**config.mk**
```make
export PLATFORM = ihp-sg13g2
export DESIGN_NAME = periph_bus_ctrl
export DESIGN_NICKNAME = d
export VERILOG_FILES = /design/src/rtl/periph_pkg.sv /design/src/rtl/periph_addr_decode.sv /design/src/rtl/periph_bus_ctrl.sv
export SDC_FILE = /design/constraint.sdc
export NUM_CORES = 1
export LEC_CHECK = 0
export BUFFER_PORTS_ARGS = -buffer_cell sg13g2_buf_2
export CORE_AREA = 18 18 197 200
export CTS_BUF_LIST = sg13g2_buf_8
export DETAILED_ROUTE_END_ITERATION = 16
export DIE_AREA = 0 0 215 218
export PLACE_DENSITY = 0.84
export SLEW_MARGIN = 5
export SYNTH_ARGS = -nofsm -noshare
export SYNTH_HDL_FRONTEND = slang
export SYNTH_SLANG_ARGS = --single-unit
```
**constraint.sdc**
```tcl
create_clock -name clk -period 3.9 [get_ports clk]
set_input_delay 0 -clock clk [delete_from_list [all_inputs] [get_ports clk]]
set_output_delay 0 -clock clk [all_outputs]
set_load 0.02 [all_outputs]
```
**src/rtl/periph_pkg.sv**
```systemverilog
// periph_pkg: shared state encoding and default peripheral-window constants
package periph_pkg;
  typedef enum logic [1:0] {IDLE, REQ, DONE} pbus_state_t;
  localparam logic [63:0] DEF_BASE = 64'h2000_0000;
  localparam int DEF_N_SLOTS = 4;
  localparam int DEF_SLOT_SHIFT = 12;
  localparam int DEF_TIMEOUT = 255;
  function automatic int slot_w(input int n);
    return n > 1 ? $clog2(n) : 1;
  endfunction
  localparam int SLOT_W = slot_w(DEF_N_SLOTS);
endpackage

```
**src/rtl/periph_addr_decode.sv**
```systemverilog
// periph_addr_decode: maps a byte address to peripheral slot, in-slot offset and range flag
module periph_addr_decode import periph_pkg::*; #(
  parameter logic [63:0] BASE = DEF_BASE,
  parameter int N_SLOTS = DEF_N_SLOTS,
  parameter int SLOT_SHIFT = DEF_SLOT_SHIFT,
  parameter int SW = slot_w(N_SLOTS)
) (
  input  logic [63:0]           addr,
  output logic [SW-1:0]         slot,
  output logic [SLOT_SHIFT-1:0] offset,
  output logic                  in_range
);
  logic [63:0] diff, idx;
  assign diff = addr - BASE;
  assign idx = diff >> SLOT_SHIFT;
  assign slot = idx[SW-1:0];
  assign offset = diff[SLOT_SHIFT-1:0];
  // addresses below BASE wrap to huge indices and land out of range
  assign in_range = idx < 64'(N_SLOTS);
endmodule

```
**src/rtl/periph_bus_ctrl.sv**
```systemverilog
// periph_bus_ctrl: one-at-a-time sequencer of core accesses onto the multi-slot peripheral bus
// Optional ack timeout enabled by defining PERIPH_TIMEOUT_EN.
module periph_bus_ctrl import periph_pkg::*; #(
  parameter logic [63:0] PERIPHERAL_BASE = DEF_BASE,
  parameter int N_SLOTS = DEF_N_SLOTS,
  parameter int SLOT_SHIFT = DEF_SLOT_SHIFT,
  parameter int TIMEOUT = DEF_TIMEOUT
) (
  input  logic                    clk,
  input  logic                    reset,
  input  logic                    d_valid,
  input  logic [63:0]             d_addr,
  input  logic                    d_write,
  input  logic [63:0]             d_wdata,
  input  logic [7:0]              d_be,
  output logic                    d_ready,
  output logic [63:0]             d_rdata,
  output logic                    d_err,
  output logic [N_SLOTS-1:0]      p_req,
  output logic [SLOT_SHIFT-1:0]   p_addr,
  output logic                    p_we,
  output logic [63:0]             p_wdata,
  output logic [7:0]              p_be,
  input  logic [N_SLOTS-1:0]      p_ack,
  input  logic [N_SLOTS*64-1:0]   p_rdata
);
  localparam int SW = slot_w(N_SLOTS);
  pbus_state_t state;
  logic [SW-1:0] slot, slot_q;
  logic [SLOT_SHIFT-1:0] offset;
  logic in_range, ack, expired;
  periph_addr_decode #(
    .BASE(PERIPHERAL_BASE), .N_SLOTS(N_SLOTS), .SLOT_SHIFT(SLOT_SHIFT), .SW(SW)
  ) u_dec (
    .addr(d_addr), .slot(slot), .offset(offset), .in_range(in_range)
  );
  assign ack = p_ack[slot_q];
`ifdef PERIPH_TIMEOUT_EN
  localparam int CW = $clog2(TIMEOUT + 1);
  logic [CW-1:0] cnt;
  assign expired = cnt == CW'(TIMEOUT - 1);
  always_ff @(posedge clk or posedge reset)
    if (reset) cnt <= '0;
    else cnt <= (state == REQ) ? cnt + 1'b1 : '0;
`else
  assign expired = 1'b0;
`endif
  always_ff @(posedge clk or posedge reset) begin
    if (reset) begin
      state <= IDLE;
      slot_q <= '0;
      d_ready <= 1'b0;
      d_err <= 1'b0;
      d_rdata <= '0;
      p_req <= '0;
      p_addr <= '0;
      p_we <= 1'b0;
      p_wdata <= '0;
      p_be <= '0;
    end else begin
      case (state)
        IDLE: if (d_valid) begin
          if (in_range) begin
            state <= REQ;
            slot_q <= slot;
            p_req <= N_SLOTS'(1) << slot;
            p_addr <= offset;
            p_we <= d_write;
            p_wdata <= d_wdata;
            p_be <= d_be;
          end else begin
            state <= DONE;
            d_ready <= 1'b1;
            d_err <= 1'b1;
            d_rdata <= '0;
          end
        end
        REQ: if (ack || expired) begin
          state <= DONE;
          p_req <= '0;
          d_ready <= 1'b1;
          d_err <= !ack;
          d_rdata <= (ack && !p_we) ? p_rdata[{slot_q, 6'd0} +: 64] : '0;
        end
        DONE: begin
          state <= IDLE;
          d_ready <= 1'b0;
          d_err <= 1'b0;
        end
        default: state <= IDLE;
      endcase
    end
  end
endmodule

```
==> results.ini, run 1 <==
[finish]
fill_cells = 1298
drive_gt1_share_pct = 47.9
syn_to_final_growth_pct = 53.0
diodes = 0
finalInstanceArea_sq_mm = 0.0221
num-nets-final = 1671
layout_commonest_cell = buf_2
final_cell_mix = buf_2, dfrbpq_1, mux2_1, dlygate4sd3_1, buf_1

[clock_network]
cts_made_buffers = 49
clock-root-buffer = buf_8
cts_max_level = 5
post-cts-setup-buffers = 0
clk_pin_slew_ns = 0.03
cts_tree = built
cts_sinks = 159
clockBufferDepth = 3
clk_latency_ns = 0.31

[floorplan]
pin_count = 555
core_sq_mm = 0.0317
die_h_um = 218
fp-row-count = 47
die_x_um = 215
dieArea_sq_mm = 0.0469
tap-cell-count = 0
start_util_pct = 45.5

[logic_synthesis]
synthCells = 539
yosysSeqAreaShare_pct = 54.0
syn_area_per_cell_sq_um = 26.8
ys_seq_elements = 159
ys_types = 27
syn-num-nets = 939
synthesis.area_sq_mm = 0.0144
ys_warn_count = 1

[routing]
antenna_left = 0
dr_total_vias = 7809
drtIter0Drc = 484
first_pass_iters = 5
vias_per_cell = 6.15
drc_errors = 0
wl_per_cell_um = 40.8
wl_mm = 51.8

[timing]
rsz0062_at_grt = false
finalCritPeriodShare_pct = 54.6
slew_viol_final = 0
hold_violations = 0
clock_skew_ns = 0.0102
holdWs_ns = 0.104
fanout_violations = 1
min_period_ns = 2.13
setup_viol = 0
fmax_mhz = 470
tightestPinTransition_ns = 0.449
maxSlewHeadroom_pct = 82.1
setup_tns_ns = 0

[power]
p_clk_share_pct = 35.8
p_sw_share_pct = 15.7
power.density_mw_per_mm2 = 180
power_frac_seq_pct = 56.1
p_switching_uw = 623
irDropWorstVdd_v = 0.00208
combPwrFrac_pct = 8.1
p_int_uw = 3350
leakage_uw = 0.827

[worst_setup_path]
crit_type = reg -> reg
reg2reg_depth = 7
cp-start-kind = register
endpoint_kind = register
worst-path-max-fanout = 8
reg2reg_slack_ns = 1.77
required_ns = 4.08
cp.arrival_ns = 2.31

[min_path]
hold_depth = 4
hold_class = in -> reg

[global_routing]
grt_use_total_pct = 14.2
antenna_found_initial = 0
gr-total-overflow = 0
grt_pass1_wl_mm = 72.6
grt_max_degree = 17
grt_pass1_vias = 8254

[placement]
routabilityCongestion = 0.667
hpwl_mm = 39.8
place_area_sq_mm = 0.0195
portBuffers = 554

[run_status]
violations = max-fanout violations
status = finished with violations

[job]
max-cap-violations = 0

registers in the layout (all words and copies together), names as in the netlist:
signal   count
state        2
p_be         8
d_rdata     64
d_err        1
p_we         1
d_ready      1
p_wdata     64
p_addr      12
slot_q       2
p_req        4
power by group through the flow:
stage | sequential (uW) | combinational [uW] | clock (uW)
3_3_place_gp | 2240 | 249 | 0
6_report | 2230 | 321 | 1420
4_1_cts | 2230 | 312 | 1420
5_1_grt | 2230 | 339 | 1500
2_1_floorplan | 2260 | 82.6 | 0
3_5_place_dp | 2240 | 255 | 0
cell families (layout without fill, tap and decap cells):
logic type             after synthesis  in the layout  synth area share [%]
flip-flops                         159            159                  54.0
multiplexers                       157            157                  28.7
AND/OR/NAND/NOR                    102            102                  6.97
AO/OA/AOI/OAI                       72             72                  6.14
buffers and inverters               49            780                  4.20
final cells by class:
type | instances | area (sq um) | share of cell area [%]
clock buffer | 49 | 1160 | 5.23
timing repair buffer | 723 | 7060 | 32.0
multi-input combinational | 331 | 6040 | 27.3
clock inverter | 1 | 5.44 | 0.0246
sequential | 159 | 7790 | 35.3
inverter | 7 | 38.1 | 0.173
stage by stage:
stage / util [%] / worst slack, ns / total power (uW) / std cells
2_1_floorplan: - / 0.986 / 2350 / 539
3_3_place_gp: 61.4 / 1.82 / 2490 / 1131
3_5_place_dp: 61.4 / 1.71 / 2500 / 1131
4_1_cts: 69.6 / 1.79 / 3960 / 1270
5_1_grt: 69.6 / 1.65 / 4070 / 1270
6_report: 69.6 / 1.77 / 3970 / 1270
final timing paths:
| kind | endpoint | from |
|---|---|---|
| worst min-delay path | d_rdata[4] | p_rdata[4] |
| min in group asynchronous | d_rdata[26] | reset |
| worst max register to register | d_rdata[5] | slot_q[0] |
| worst max-delay path | d_rdata[5] | slot_q[0] |
| worst min register to register | d_rdata[15] | d_rdata[15] |
| max in group asynchronous | d_rdata[43] | reset |
synth_stat cells:
cell type  count  share of area, %
mux4_1        65                17
buf_16         2              0.63
nor3_1         4              0.25
and3_1         2              0.18
nand2b_1       2              0.13
or2_1          3              0.19
mux2_1        92                12
and2_1         3              0.19
dfrbpq_1     159                54
buf_1         19              0.96
nor4_2         4              0.60
and4_1         1              0.10
nor2_2         1             0.075
nor2b_1       66               4.1
nand3b_1       1             0.088
nor4_1         7              0.53
buf_2          7              0.44
nor2_1         2              0.10
nand3_1        3              0.19
a21o_1        64               5.6
buf_4          6              0.60
a21oi_1        5              0.31
o21ai_1        3              0.19
nand2_1        1             0.050
inv_1          7              0.26
nand4_1        2              0.15
buf_8          8               1.3
worst max-delay path, cell delays in order, from the launching register on:
cell and delay, ns:
dfrbpq_1 0.29, buf_1 0.28, buf_1 0.26, buf_1 0.28, buf_1 0.39, mux4_1 0.32
nor2b_1 0.08, a21o_1 0.11
timing repair:
| item | CTS | global route |
|---|---|---|
| hold endpoints to repair | 94 | 0 |
| resized for setup | 0 | 0 |
| hold buffers | 89 | 0 |
per-layer routing:
layer / GRT usage (%) / routed length, um / vias to the layer above
Metal1: - / - / 3690
Metal2: 36.7 / 28000 / 3806
Metal3: 21.1 / 21600 / 303
Metal4: 0.645 / 2040 / 10
Metal5: 0 / 145 / -
No activity file was read; power rests on OpenSTA's default activity.
==> run 2, diff against run 1 <==
Settings changed: CORE_AREA 18 18 197 200 to 18 18 207 210, DIE_AREA 0 0 215 218 to 0 0 225 228, PLACE_DENSITY 0.84 to 0.79.
Clock period 3.9 ns to 1.9 ns, I/O delays scaled along.
==> run 2 against run 1 <==
- the flow still finishes with violations (max-fanout violations)
- global-route usage fell by 1.4 points
- clock skew fell by 0.0019 ns
- critical path depth fell by 1
- first-iteration DRC count rose by 11%
- non-clock buffer count rose by 16
- critical path type unchanged
- clock-buffer cell count did not move
- design area rose by 0.91%
==> results.ini, run 2 (same netlist as run 1, synthesis figures left out) <==
[timing]
setup_tns_ns = 0  ; unchanged
min_period_ns = 1.67  ; was 2.13 ns
hold_violations = 0  ; unchanged
rsz0062_at_grt = false  ; unchanged
fmax_mhz = 599  ; was 470 MHz
slew_viol_final = 0  ; unchanged
fanout_violations = 1  ; unchanged
clock_skew_ns = 0.00824  ; was 0.0102 ns
maxSlewHeadroom_pct = 83.0  ; was 82.1%
setup_viol = 0  ; unchanged
finalCritPeriodShare_pct = 87.9  ; was 54.6%
tightestPinTransition_ns = 0.425  ; was 0.449 ns

[finish]
top_regs = d_rdata: 64 flops, p_wdata: 64 flops, p_addr: 12 flops  ; unchanged
final_cell_mix = buf_2, dfrbpq_1, mux2_1, dlygate4sd3_1, buf_1  ; unchanged
diodes = 0  ; unchanged
drive_gt1_share_pct = 48.5  ; was 47.9%
finalInstanceArea_sq_mm = 0.0223  ; was 0.0221 sq mm
final_util_pct = 62.5  ; was 69.6%
final_cells = 1286  ; was 1270
syn_to_final_growth_pct = 54.4  ; was 53.0%
layout_commonest_cell = buf_2  ; unchanged
num-nets-final = 1687  ; was 1671

[routing]
wl_metal4_mm = 1.78  ; was 2.04 mm
antenna_left = 0  ; unchanged
drtIter0Drc = 537  ; was 484
first_pass_iters = 5  ; unchanged
dr_total_vias = 7720  ; was 7809
vias_per_cell = 6.00  ; was 6.15
wl_per_cell_um = 40.1  ; was 40.8 um
wl_metal2_mm = 28.0  ; about the same
wl_mm = 51.5  ; was 51.8 mm
wl_metal3_mm = 21.8  ; was 21.6 mm
drc_errors = 0  ; unchanged

[clock_network]
cts_sinks = 159  ; unchanged
clk_latency_ns = 0.31  ; about the same
clk_pin_slew_ns = 0.03  ; about the same
cts_tree = built  ; unchanged
cts_made_buffers = 49  ; unchanged
post-cts-setup-buffers = 0  ; unchanged
cts_max_level = 5  ; unchanged
clock-root-buffer = buf_8  ; unchanged
clockBufferDepth = 3  ; unchanged

[worst_setup_path]
required_ns = 2.09  ; was 4.08 ns
cp.arrival_ns = 1.86  ; was 2.31 ns
worst-path-max-fanout = 8  ; unchanged
crit_type = reg -> reg  ; unchanged
endpoint_kind = register  ; unchanged
cp-start-kind = register  ; unchanged

[power]
p_int_uw = 6880  ; was 3350 uW
combPwrFrac_pct = 8.1  ; about the same
leakage_uw = 1.05  ; was 0.827 uW
p_switching_uw = 1300  ; was 623 uW
irDropWorstVdd_v = 0.00701  ; was 0.00208 V
p_sw_share_pct = 15.9  ; was 15.7%
p_clk_share_pct = 36.0  ; was 35.8%
power.density_mw_per_mm2 = 367  ; was 180 mW/mm^2
power_frac_seq_pct = 55.9  ; was 56.1%

[floorplan]
die_x_um = 225  ; was 215 um
start_util_pct = 40.5  ; was 45.5%
core_sq_mm = 0.0357  ; was 0.0317 sq mm
dieArea_sq_mm = 0.0513  ; was 0.0469 sq mm
fp-row-count = 50  ; was 47
tap-cell-count = 0  ; unchanged
pin_count = 555  ; unchanged
die_h_um = 228  ; was 218 um

[placement]
dp.cells = 1147  ; was 1131
hpwl_mm = 39.5  ; was 39.8 mm
routabilityCongestion = 0.620  ; was 0.667
place_area_sq_mm = 0.0197  ; was 0.0195 sq mm
portBuffers = 554  ; unchanged

[global_routing]
gr-total-overflow = 0  ; unchanged
antenna_found_initial = 0  ; unchanged
grt_use_total_pct = 12.8  ; was 14.2%
grt_pass1_vias = 8246  ; was 8254
grt_max_degree = 17  ; unchanged
grt_pass1_wl_mm = 71.8  ; was 72.6 mm

[min_path]
hold_class = in -> reg  ; unchanged

[job]
max-cap-violations = 0  ; unchanged

[run_status]
violations = max-fanout violations  ; unchanged
status = finished with violations  ; unchanged

==> run 2: cell count changes in the layout (fill, tap and decap cells not counted), sizes merged <==
cell / previous run / this run
buf: 683 / 699
==> run 2: power by group through the flow <==
stage	clock network, uW	registers (uW)	logic, uW
finish	2940	4570	666
global route	3100	4570	700
CTS	2930	4570	647
detailed placement	0	4610	530
global placement	0	4610	519
floorplan	0	4630	170
==> run 2: critical path, cell delays in order, from the launching register on <==
cell and delay, ns:
dfrbpq_1 0.21, buf_2 0.21, buf_2 0.21, buf_1 0.38, mux4_1 0.34, nor2b_1 0.09, a21o_1 0.11
==> run 2: final cells by class <==
type,count,area (sq um)
multi-input combinational,331,6040
clock inverter,1,5.44
fill,1633,13400
clock buffer,49,1160
inverter,7,39.9
sequential,159,7790
timing repair buffer,739,7260
==> run 2: path summary, 6_finish.rpt <==
| check | startpoint | to | slack (ns) | cells past startpoint |
|---|---|---|---|---|
| hold reg to reg | d_err | d_err | 0.30 | 2 |
| setup / recovery | slot_q[0] | d_rdata[11] | 0.23 | 6 |
| max in group asynchronous | reset | p_be[3] | 0.81 | 6 |
| setup reg to reg | slot_q[0] | d_rdata[11] | 0.23 | 6 |
| hold / removal | p_rdata[12] | d_rdata[12] | 0.1 | 4 |
| min in group asynchronous | reset | p_wdata[40] | 0.35 | 3 |
==> run 2: metal layers <==
metal	track usage (%)	vias up	part of all wire, %
Metal5	0	-	0.095
Metal2	33.5	3767	54
Metal1	-	3708	-
Metal3	19.1	241	42
Metal4	0.356	4	3.4
==> run 2: repair_timing <==
item                       CTS  global route
hold buffers                89             0
hold endpoints to repair    96             0
gates resized for setup      0             0
setup endpoints to repair    0             0
==> run 2: stage by stage <==
step                      power [uW]  worst slack, ns  hold slack (ns)
after floorplan                 4800            0.313            0.119
after global placement          5130            0.292            0.192
after detailed placement        5140            0.192            0.194
after CTS                       8150            0.253           0.0779
after global routing            8370            0.156           0.0738
final                           8170            0.230           0.0993
